File: src/rtl/if_fetch_stage.sv
// Instruction-fetch stage with the IF/ID pipeline register for the 5-stage MIPS pipe.
// Define IF_PERF_CNT_EN to build the fetch/bubble/stall performance counters.
module if_fetch_stage #(
    parameter logic [31:0] TEXT_BASE = 32'h0000_3000,
    parameter int unsigned IM_AW     = 10
) (
    input  logic             clk,
    input  logic             rst,
    input  logic             stall,
    input  logic [1:0]       ID_NPCOp,
    input  logic             ID_branchTaken,
    input  logic [31:0]      ID_jrTarget,
    output logic [IM_AW-1:0] im_addr,
    input  logic [31:0]      im_rdata,
    output logic [31:0]      IF_PC,
    output logic [31:0]      ID_PC,
    output logic [31:0]      ID_inst,
    output logic             ID_valid,
    output logic [31:0]      fetch_cnt,
    output logic [31:0]      bubble_cnt,
    output logic [31:0]      stall_cnt
);

    logic [31:0] if_pc_q, if_pc_d;
    logic [31:0] id_pc_q, id_pc_d;
    logic [31:0] id_inst_q, id_inst_d;
    logic        id_valid_q, id_valid_d;

    logic [31:0] pc_off;
    logic [31:0] id_pc_plus4;
    logic [31:0] br_target;
    logic [31:0] j_target;
    logic [31:0] jr_target;
    logic [31:0] redirect_target;
    logic        take;
    logic        redirect;
    logic        do_fetch;
    logic        do_bubble;
    logic        do_stall;

    always_comb begin
        pc_off      = if_pc_q - TEXT_BASE;
        id_pc_plus4 = id_pc_q + 32'd4;
        br_target   = id_pc_plus4
                    + {{14{id_inst_q[15]}}, id_inst_q[15:0], 2'b00};
        j_target    = {id_pc_plus4[31:28], id_inst_q[25:0], 2'b00};
        jr_target   = {ID_jrTarget[31:2], 2'b00};

        take            = 1'b0;
        redirect_target = br_target;
        case (ID_NPCOp)
            2'b01: take = ID_branchTaken;
            2'b10: begin
                take            = 1'b1;
                redirect_target = j_target;
            end
            2'b11: begin
                take            = 1'b1;
                redirect_target = jr_target;
            end
            default: take = 1'b0;
        endcase

        // A bubble in ID carries no control transfer, whatever NPCOp says.
        redirect  = id_valid_q & ~stall & take;
        do_stall  = ~rst & stall;
        do_bubble = ~rst & redirect;
        do_fetch  = ~rst & ~stall & ~redirect;

        if_pc_d    = if_pc_q;
        id_pc_d    = id_pc_q;
        id_inst_d  = id_inst_q;
        id_valid_d = id_valid_q;
        if (redirect) begin
            if_pc_d    = redirect_target;
            id_pc_d    = if_pc_q;
            id_inst_d  = 32'h0;
            id_valid_d = 1'b0;
        end else if (!stall) begin
            if_pc_d    = if_pc_q + 32'd4;
            id_pc_d    = if_pc_q;
            id_inst_d  = im_rdata;
            id_valid_d = 1'b1;
        end
    end

    always_ff @(posedge clk) begin
        if (rst) begin
            if_pc_q    <= TEXT_BASE;
            id_pc_q    <= 32'h0;
            id_inst_q  <= 32'h0;
            id_valid_q <= 1'b0;
        end else begin
            if_pc_q    <= if_pc_d;
            id_pc_q    <= id_pc_d;
            id_inst_q  <= id_inst_d;
            id_valid_q <= id_valid_d;
        end
    end

    assign im_addr  = pc_off[IM_AW+1:2];
    assign IF_PC    = if_pc_q;
    assign ID_PC    = id_pc_q;
    assign ID_inst  = id_inst_q;
    assign ID_valid = id_valid_q;

`ifdef IF_PERF_CNT_EN
    logic [31:0] fetch_cnt_q, fetch_cnt_d;
    logic [31:0] bubble_cnt_q, bubble_cnt_d;
    logic [31:0] stall_cnt_q, stall_cnt_d;

    always_comb begin
        fetch_cnt_d  = fetch_cnt_q + {31'h0, do_fetch};
        bubble_cnt_d = bubble_cnt_q + {31'h0, do_bubble};
        stall_cnt_d  = stall_cnt_q + {31'h0, do_stall};
    end

    always_ff @(posedge clk) begin
        if (rst) begin
            fetch_cnt_q  <= 32'h0;
            bubble_cnt_q <= 32'h0;
            stall_cnt_q  <= 32'h0;
        end else begin
            fetch_cnt_q  <= fetch_cnt_d;
            bubble_cnt_q <= bubble_cnt_d;
            stall_cnt_q  <= stall_cnt_d;
        end
    end

    assign fetch_cnt  = fetch_cnt_q;
    assign bubble_cnt = bubble_cnt_q;
    assign stall_cnt  = stall_cnt_q;

    logic unused_bits;
    assign unused_bits = ^{pc_off[31:IM_AW+2], pc_off[1:0],
                           ID_jrTarget[1:0], id_inst_q[31:26]};
`else
    assign fetch_cnt  = 32'h0;
    assign bubble_cnt = 32'h0;
    assign stall_cnt  = 32'h0;

    logic unused_bits;
    assign unused_bits = ^{pc_off[31:IM_AW+2], pc_off[1:0],
                           ID_jrTarget[1:0], id_inst_q[31:26],
                           do_fetch, do_bubble, do_stall};
`endif

endmodule

File: config.mk
export PLATFORM = ihp-sg13g2
export DESIGN_NAME = if_fetch_stage
export DESIGN_NICKNAME = d
export VERILOG_FILES = /design/src/rtl/if_fetch_stage.sv
export SDC_FILE = /design/constraint.sdc
export NUM_CORES = 1
export LEC_CHECK = 0
export ABC_CLOCK_PERIOD_IN_PS = 2600
export BUFFER_PORTS_ARGS = -buffer_cell sg13g2_buf_2
export CORE_ASPECT_RATIO = 0.75
export CORE_MARGIN = 20
export CORE_UTILIZATION = 50
export DETAILED_ROUTE_END_ITERATION = 7
export GPL_TIMING_DRIVEN = 0
export PLACE_DENSITY = 0.74
export SYNTH_ARGS = -nofsm -noshare
export SYNTH_HDL_FRONTEND = slang
export SYNTH_SLANG_ARGS = --single-unit
File: constraint.sdc
create_clock -name clk -period 2.6 [get_ports clk]
set_input_delay 0.52 -clock clk [delete_from_list [all_inputs] [get_ports clk]]
set_output_delay 0.52 -clock clk [all_outputs]
set_load 0.005 [all_outputs]
==> impl_results.md, run 1 <==
* Status: finished, violations left
* Failing checks: max-fanout violations, negative setup slack
* CP endpoint kind: register
* Leak at between 700 and 800 nW
* Simple logic cell fraction of the synthesized area at ~29%
* Post-Syn Area at between 15000 and 20000 sq um
* Final period util at 106.1%
* R2R depth at 21
* Fin. max-slew vios at 0
* Number of global-route vias before repair at approximately 11000
* Reg-to-reg slack, setup at -0.16 ns
* XOR/XNOR share of the synthesized area at about 5.4%
* Uppermost layer routed: Metal5
* Setup TNS at -1.381 ns
* #FFs+latches synth at just under 100
* Slew @ Worst Pin at around 0.37 ns
* Final Hold Fails at 0
* Data arrival, critical path at 2.93 ns
* Mux share of post-synthesis cell area at between 1.5 and 2%
* TritonCTS clock tree: done
* Sequential cell area fraction in the yosys report at between 30% and 40%
* Metal3 wire len at around 26000 um
* CP top delay family: buffers and inverters
* Worst reg2reg path endpoint: IF_PC[30]
* Yosys cell types at 35
* Yosys warnings at 1
* DRT iter0 DRCs at a little over 900
* WP buf/inv at 8
* Fmax at approximately 360 MHz
* Final Setup Violations at 15
* Type of the worst min-delay path: register to register
* # IOs at roughly 270
* Clock transition at path regs at around 0.030 ns
* Vias/cell at 5.886
* Hold Path Sink: ID_PC[1]
* Largest net degree at the start of global routing at 17
* # hold bufs at CTS at 0
* Crit Path Max Fanout at 7
* Nets at ~1900
* Crit-path cells: buf_8, and3_1, buf_8, nand4_1, buf_4, buf_16, o21ai_1, buf_2, o21ai_1, a21oi_1, o21ai_1, and3_1, a221oi_1, buf_4, buf_8, or3_1, nand4_1, buf_4, o21ai_1, nand4_1, a221oi_1
* Drt wl/cell at roughly 29 um
* Core Region at between 30000 and 40000 sq um
* Starting Density at between 50% and 60%
* Clk sink count at 97
* Die ar. at 47580 sq um
* Final ANT Viol Nets at 0
* Critical path type: register to register
* Clk_skew at approximately 0.018 ns
* Metal4 routed WL at approximately 3800 um
* Slew headroom at between 80 and 90%
* Dpl hpwl at between 40000 and 50000 um
* Via Count at about 11000
* Wire length on Metal2 at around 24000 um
* Inserted Clock Buffers at 17
* Floorplan row count at 40
* Hold depth at 2
* Syn Inst Count at about 1300
* CP required at around 2.8 ns
* RSZ-0062 raised after global routing: yes
* Ant. Diodes at 0
* Startpoint class of the critical path: register
* Most common cell on crit path: o21ai_1
* Tap cells at 0
* Worst stage delay on the critical path at 0.19 ns
* Fillers at 1700
* Final core occ at 67.97%
* Worst vdd ir at 12.50 mV
* Post-synthesis compound-gate area fraction at between 20% and 30%
* Clock buffer depth at 2
* Largest family of logic cells by synthesized area: simple AND/OR/NAND/NOR gates
* Clk root buf: buf_8
* DRC at 0
* Max-fanout violation count at 1
* Minimum clock period at approximately 2.8 ns
* Final Total Pwr at ~4.2 mW
* IO buf count at 170
* Die Ht at 194.0 um
* Final wirelength at ~54000 um
* Hold path startpoint: ID_PC[1]
* Design area at about 21000 sq um
* Die Span X at 245.3 um
* Initial antenna violation count at 0
* RePlAce Congestion at approximately 0.60
* Pwr/cell area at roughly 200 nW/um^2
* DR pass1 iterations at 5
* Worst skew pair latency at between 0.3 and 0.4 ns
* Post-placement setup slack at -0.6317 ns
* Share of layout cells above drive strength 1 at between 10% and 20%
* Critical Path Slowest Stage Cell: dfrbpq_2
* First-pass GRT wire length at roughly 78000 um
* Avg Inst Size Synth at between 10 and 15 sq um
* Origin of the critical flop-to-flop path: ID_PC[4]
* Final worst setup slack at -0.1578 ns
* H-tree depth at 4
* Area grow syn2layout at 33.30%
* Placed instance area at roughly 19000 sq um
* GR Overflow Total at 0
* Max_cap viols at 0
* GRT Overall Usage at between 10% and 20%
## through the flow
stage	std cells	hold WS, ns
6_report	1854	0.3276
2_1_floorplan	1496	0.2910
4_1_cts	1832	0.3193
3_3_place_gp	1666	0.3019
3_5_place_dp	1750	0.3087
5_1_grt	1854	0.3383
## cells in the mapped netlist, drive strengths merged
master,instances,area [sq um]
or2,12,108.9
xor2,16,232.2
nand3b,11,139.7
or3,5,63.50
a221oi,32,464.5
tielo,1,7.258
a21oi,159,1459
nand2b,21,190.5
or4,2,29.03
nor2,132,961.6
buf,229,1811
and4,5,72.58
inv,42,228.6
mux2,17,308.4
a21o,10,127.0
nor2b,16,145.2
nand3,38,344.7
dfrbpq,97,4752
and3,21,266.7
nor3,44,406.4
nor4,10,141.5
xnor2,43,624.2
and2,49,444.5
nand2,142,1031
tiehi,1,7.258
nand4,18,196.0
o21ai,108,979.8
a22oi,24,260.4
## worst min-delay path: cells and delay by family (launching register included)
family	cells	cell delay (ns)
simple gates	1	0.05
compound gates	1	0.05
flops	1	0.19
## sequential cells by signal, indices dropped and copies added (netlist names)
name,cells
ID_PC,32
ID_valid,1
ID_inst,32
IF_PC,32
## worst max-delay path by stage
stage,slack [ns],cells past startpoint,to,from
after floorplan,0.29,16,IF_PC[31],ID_PC[4]
after global placement,-0.20,16,IF_PC[31],ID_PC[2]
after detailed placement,-0.63,21,IF_PC[30],ID_PC[4]
after CTS,-0.05,19,IF_PC[30],ID_PC[2]
after global routing,-0.29,22,IF_PC[19],ID_PC[4]
final,-0.16,21,IF_PC[30],ID_PC[4]
## cell type report
class | instances | area [sq um] | share of cell area [%]
Multi-Input combinational cell | 935 | 9152 | 43.45
Sequential cell | 97 | 4757 | 22.58
Timing Repair Buffer | 331 | 2950 | 14.01
Buffer | 224 | 1744 | 8.277
Tie cell | 193 | 1401 | 6.649
Clock buffer | 17 | 749.3 | 3.557
Inverter | 42 | 230.4 | 1.094
Clock inverter | 15 | 81.65 | 0.3876
## timing repair
action,CTS,global route
pin swaps,37,47
setup endpoints to repair,19,17
setup buffers,52,27
resized for setup,34,30
cloned,0,0
## cell families (layout without fill, tap and decap cells)
logic type | count (synthesis) | count (layout)
mux | 17 | 17
simple gates | 526 | 526
xor+xnor | 59 | 59
compound gates | 333 | 333
buf+inv | 271 | 629
flops | 97 | 97
other cells | 2 | 193
## cell usage in the layout (no fill, tap or decap), types with 43 or more instances in the layout
cell type,n
a21oi_1,148
xnor2_1,43
buf_2,201
nor2_1,129
inv_1,56
tielo,96
o21ai_1,108
and2_1,48
dfrbpq_1,94
nand2_1,141
buf_1,328
tiehi,97
## layer usage
layer | global-route usage [%] | up-vias
Metal3 | 25.23 | 627
Metal2 | 32.91 | 4938
Metal4 | 0.7520 | 36
Metal1 | - | 5312
Metal5 | 0.2876 | -
## report_power, final
part           internal (mW)  switching, mW  total [mW]
Clock                  0.940          0.520        1.46
Sequential              2.08         0.0331        2.12
Combinational          0.222          0.367       0.589
Total                   3.24          0.920        4.17
Power figures use the tool's default switching activity.
==> run 2: changes to the inputs <==
--- a/config.mk
+++ b/config.mk
@@ -16,3 +16,4 @@
 export SYNTH_ARGS = -nofsm -noshare
 export SYNTH_HDL_FRONTEND = slang
 export SYNTH_SLANG_ARGS = --single-unit
+export TNS_END_PERCENT = 30
==> impl_results.md, run 2 (synthesis results as in run 1) <==
* Vias/cell at 5.866
* Final worst setup slack at -0.1578 ns
* Final wirelength at between 50000 and 60000 um
* Slew headroom at between 80% and 90%
* Hold path startpoint: ID_PC[0]
* Origin of the critical flop-to-flop path: ID_PC[8]
* Ant. Diodes at 0
* # IOs at roughly 270
* CP endpoint kind: register
* Final core occ at between 60% and 70%
* Clk pwr share at a little over a third
* Final Hold Fails at 0
* WP buf/inv at 6
* Inserted Clock Buffers at 17
* Fmax at about 360 MHz
* Clk sink count at 97
* Number of global-route vias before repair at ~11000
* Final period util at 106.1%
* Critical path type: register to register
* Crit Path Max Fanout at 8
* Worst reg2reg path endpoint: IF_PC[27]
* Hold Path Sink: ID_PC[0]
* Clk_skew at 0.01759 ns
* Clk root buf: buf_8
* Failing checks: max-fanout violations, negative setup slack
* Most common cell on crit path: buf_2
* Nets at about 1900
* Tap cells at 0
* Floorplan row count at 40
* Net Sw Frac at between 20% and 30%
* Hold depth at 2
* Part of the power in registers at 50.8%
* Die Ht at between 150 and 200 um
* Final ANT Viol Nets at 0
* Startpoint class of the critical path: register
* Clock buffer depth at 2
* H-tree depth at 4
* Dpl hpwl at 43160 um
* Drt wl/cell at roughly 29 um
* Max_cap viols at 0
* Most frequent cells in the layout: buf_1 (324), buf_2 (198), a21oi_1 (151)
* Type of the worst min-delay path: register to register
* R2R depth at 19
* Combinational share of power at between 10% and 20%
* Worst vdd ir at between 10 and 15 mV
* Clock transition at path regs at roughly 0.030 ns
* RePlAce Congestion at around 0.6
* GR Overflow Total at 0
* DRC at 0
* RSZ-0062 raised after global routing: yes
* CP required at 2.78 ns
* Area grow syn2layout at 32.73%
* CP top delay family: simple AND/OR/NAND/NOR gates
* Fillers at roughly 1700
* Initial antenna violation count at 0
* Die ar. at approximately 48000 sq um
* Post-placement setup slack at -0.6317 ns
* Core Region at just over 30000 sq um
* Starting Density at ~50%
* Largest net degree at the start of global routing at 17
* DR pass1 iterations at 5
* Internal at about 3.2 mW
* Via Count at 10840
* Data arrival, critical path at about 3 ns
* Pwr/cell area at around 200 nW/um^2
* # hold bufs at CTS at 0
* Minimum clock period at about 2.8 ns
* Critical Path Slowest Stage Cell: and4_1
* Share of layout cells above drive strength 1 at 14.61%
* Status: finished, violations left
* First-pass GRT wire length at 77750 um
* TritonCTS clock tree: done
* Slew @ Worst Pin at about 0.43 ns
* IO buf count at 170
* Die Span X at approximately 250 um
* Commonest non-fill, non-tap cell in the layout: buf_1
* Worst stage delay on the critical path at ~0.19 ns
* Reg-to-reg slack, setup at -0.16 ns
* Crit-path cells: buf_1, and3_1, and4_1, buf_2, buf_2, nand3_1, mux2_1, a221oi_1, nor2b_1, o21ai_1, buf_8, buf_2, and3_1, nor4_2, buf_2, nor2_2, xnor2_1, o21ai_1, a21oi_1
* P_sw at just over 900 uW
* Worst skew pair latency at 0.31 ns
* GRT Overall Usage at 14.54%
* Final Setup Violations at 14
* Fin. max-slew vios at 0
* DRT iter0 DRCs at roughly 850
* Max-fanout violation count at 1
* Leak at 720.2 nW
-- run 2: changes by cell type in the layout (fill, tap and decap cells not counted) --
cell,delta
buf_1,-4
nor3_1,+4
nor3_2,-4
a21oi_1,+3
a21oi_2,-3
buf_2,-3
and3_1,+2
and3_2,-2
buf_8,+1
nor4_1,+1
nor4_2,-1
-- run 2: worst min-delay path, cell delays in order, from the launching register on --
cell and delay, ns:
dfrbpq_1 0.19, nand2_1 0.05, a21oi_1 0.05
-- run 2: how the worst max path moves through the flow --
stage	to	slack [ns]	startpoint	cells past startpoint
global placement	IF_PC[31]	-0.20	ID_PC[2]	16
finish	IF_PC[27]	-0.16	ID_PC[8]	19
global route	IF_PC[30]	-0.25	ID_PC[4]	18
CTS	IF_PC[30]	-0.05	ID_PC[2]	19
detailed placement	IF_PC[30]	-0.63	ID_PC[4]	21
floorplan	IF_PC[31]	0.29	ID_PC[4]	16
-- run 2: repair_timing --
item	CTS	global route
pin swaps	37	23
setup buffers	51	17
cloned	0	0
gates resized for setup	34	15
endpoints found under the setup margin	19	17
endpoints found under the hold margin	0	0
-- run 2: routing by layer --
| layer | vias to the layer above | wire length (um) | global-route usage, % |
|---|---|---|---|
| Metal5 | - | 534 | 0.2876 |
| Metal4 | 35 | 3619 | 0.7520 |
| Metal3 | 590 | 25520 | 25.19 |
| Metal2 | 4919 | 23660 | 32.87 |
| Metal1 | 5296 | - | - |
-- run 2: through the flow --
| stage | std cells | TNS [ns] | power [mW] | hold WS, ns | cell area, sq um |
|---|---|---|---|---|---|
| final | 1848 | -1.011 | 4.161 | 0.3267 | 20980 |
| after CTS | 1831 | -0.1133 | 4.139 | 0.3193 | 20750 |
| after detailed placement | 1750 | -6.002 | 2.675 | 0.3087 | 19340 |
| after global routing | 1848 | -3.326 | 4.295 | 0.3383 | 20980 |
| after global placement | 1666 | -1.217 | 2.633 | 0.3019 | 18730 |
| after floorplan | 1496 | 0 | 2.447 | 0.2910 | 17190 |
-- run 2: cell type report --
class / instances / area [sq um] / share of cell area, %
Buffer: 227 / 1800 / 8.581
Clock buffer: 17 / 749.3 / 3.572
Clock inverter: 15 / 81.65 / 0.3892
Inverter: 42 / 230.4 / 1.099
Multi-Input combinational cell: 935 / 9096 / 43.36
Sequential cell: 97 / 4757 / 22.68
Tie cell: 193 / 1401 / 6.678
Timing Repair Buffer: 322 / 2861 / 13.64
-- run 2: power by group through the flow --
stage               clock network, mW  logic, mW  registers, mW
floorplan                           0      0.323           2.12
global placement                    0      0.502           2.13
detailed placement                  0      0.543           2.13
CTS                              1.47      0.554           2.11
global route                     1.53      0.643           2.12
finish                           1.46      0.589           2.11
==> run 3: changes to the inputs <==
--- a/config.mk
+++ b/config.mk
@@ -13,6 +13,7 @@
 export DETAILED_ROUTE_END_ITERATION = 7
 export GPL_TIMING_DRIVEN = 0
 export PLACE_DENSITY = 0.74
+export SETUP_SLACK_MARGIN = 0.5
 export SYNTH_ARGS = -nofsm -noshare
 export SYNTH_HDL_FRONTEND = slang
 export SYNTH_SLANG_ARGS = --single-unit
==> impl_results.md, run 3 (synthesis results as in run 1) <==
* Hold depth at 2
* TritonCTS clock tree: done
* Final core occ at between 60 and 70%
* FF+latch area at around 4800 sq um
* Clk_skew at between 0.01 and 0.015 ns
* Tap cells at 0
* Max-fanout violation count at 1
* Area grow syn2layout at 34.01%
* Status: finished, violations left
* Core Region at approximately 31000 sq um
* Dpl hpwl at roughly 43000 um
* Inserted Clock Buffers at 17
* # IOs at between 200 and 300
* Commonest non-fill, non-tap cell in the layout: buf_1
* DR pass1 iterations at 5
* Via Count at 10761
* Leak at a little over 700 nW
* Type of the worst min-delay path: register to register
* CP endpoint kind: register
* Worst skew pair latency at between 0.3 and 0.4 ns
* Finished Layout Cells at 1862
* Reg-to-reg slack, setup at -0.32 ns
* RePlAce Congestion at ~0.62
* Number of global-route vias before repair at 10340
* Floorplan row count at 40
* Failing checks: max-fanout violations, negative setup slack
* First-pass GRT wire length at between 70000 and 80000 um
* Final period util at 112.4%
* H-tree depth at 4
* Critical Path Slowest Stage Cell: dfrbpq_2
* Die Ht at approximately 190 um
* Final wirelength at roughly 53000 um
* Hold Path Sink: ID_PC[22]
* Die Span X at roughly 250 um
* Most frequent cells in the layout: buf_1 (320), buf_2 (217), a21oi_1 (148)
* Final ANT Viol Nets at 0
* Critical path type: register to register
* Starting Density at a little over 50%
* Placed cells at 1750
* Vias/cell at roughly 5.8
* IO buf count at between 150 and 200
* Data arrival, critical path at between 3 and 4 ns
* Most common cell on crit path: buf_1
* Nets at approximately 1900
* DRC at 0
* Slew @ Worst Pin at a little over 0.4 ns
* Worst vdd ir at around 5.4 mV
* R2R depth at 32
* Clock buffer depth at 2
* RSZ-0062 raised after global routing: yes
* Max_cap viols at 0
* Clk sink count at 97
* Fillers at around 1700
* Metal3 wire len at roughly 26000 um
* Worst stage delay on the critical path at about 0.19 ns
* Origin of the critical flop-to-flop path: ID_PC[4]
* Final Hold Fails at 0
* GRT Overall Usage at about 14%
* CP required at roughly 2.8 ns
* Clock transition at path regs at about 0.03 ns
* Metal4 routed WL at roughly 3800 um
* Slew headroom at between 80 and 90%
* Crit Path Max Fanout at 5
* Worst reg2reg path endpoint: IF_PC[10]
* Largest net degree at the start of global routing at 17
* Minimum clock period at 2.923 ns
* Clk root buf: buf_8
* Startpoint class of the critical path: register
* Hold path startpoint: IF_PC[22]
* Final worst setup slack at -0.3233 ns
* Die ar. at between 40000 and 50000 sq um
* Area of the multi-input gates at approximately 9200 sq um
* Fin. max-slew vios at 0
* Ant. Diodes at 0
* Final Setup Violations at 19
* Drt wl/cell at 28.41 um
* DRT iter0 DRCs at approximately 760
* Wire length on Metal2 at ~23000 um
* Share of layout cells above drive strength 1 at between 10% and 20%
* Initial antenna violation count at 0
* Fmax at ~340 MHz
* Pwr/cell area at 196.6 nW/um^2
* GR Overflow Total at 0
* Hold slack at 0.3170 ns
[run 3: worst max-delay path by stage]
| stage | startpoint | cells after the start | end |
|---|---|---|---|
| after detailed placement | ID_PC[4] | 20 | IF_PC[31] |
| after floorplan | ID_PC[2] | 16 | IF_PC[31] |
| after global routing | ID_PC[4] | 24 | IF_PC[24] |
| after CTS | ID_PC[4] | 31 | IF_PC[10] |
| final | ID_PC[4] | 32 | IF_PC[10] |
| after global placement | ID_PC[2] | 16 | IF_PC[31] |
[run 3: power by group]
part	internal, mW	switching (mW)	total [mW]
Sequential	2.08	0.0319	2.11
Combinational	0.224	0.365	0.589
Clock	0.940	0.519	1.46
[run 3: layer usage]
metal	vias to the layer above	track usage [%]	share of wire [%]
Metal1	5316	-	-
Metal2	4825	31.83	44
Metal3	584	25.40	49
Metal4	36	0.6663	7.3
Metal5	-	0.06472	0.49
[run 3: final cells by class]
class                   count  area share, %
multi-input cells         935          43.29
flip-flops and latches     97          22.46
repair buffers            334          13.93
plain buffers             229          8.687
tie cells                 193          6.614
clock buffers              17          3.538
inverters                  42          1.088
clock inverters            15         0.3855
[run 3: per-stage QoR]
step | worst slack, ns | setup TNS [ns] | area [sq um] | power (mW)
2_1_floorplan | 0.3198 | 0 | 17200 | 2.447
3_3_place_gp | -0.1852 | -0.7344 | 18740 | 2.634
3_5_place_dp | -0.5157 | -4.390 | 19350 | 2.674
4_1_cts | -0.07126 | -0.2786 | 20920 | 4.137
5_1_grt | -0.4642 | -5.380 | 21180 | 4.289
6_report | -0.3233 | -2.738 | 21180 | 4.163
[run 3: worst max-delay path, delay by kind of cell, from the launching register on]
family	cells	cell delay (ns)
buf+inv	20	1.55
xor+xnor	1	0.10
flops	1	0.19
simple gates	8	0.64
compound gates	3	0.30
[run 3: what timing repair did]
item	in CTS	in global routing
endpoints found under the setup margin	39	50
resized for setup	48	33
hold endpoints to repair	0	0
setup buffers	62	18
hold buffers	0	0
pin swaps	61	35
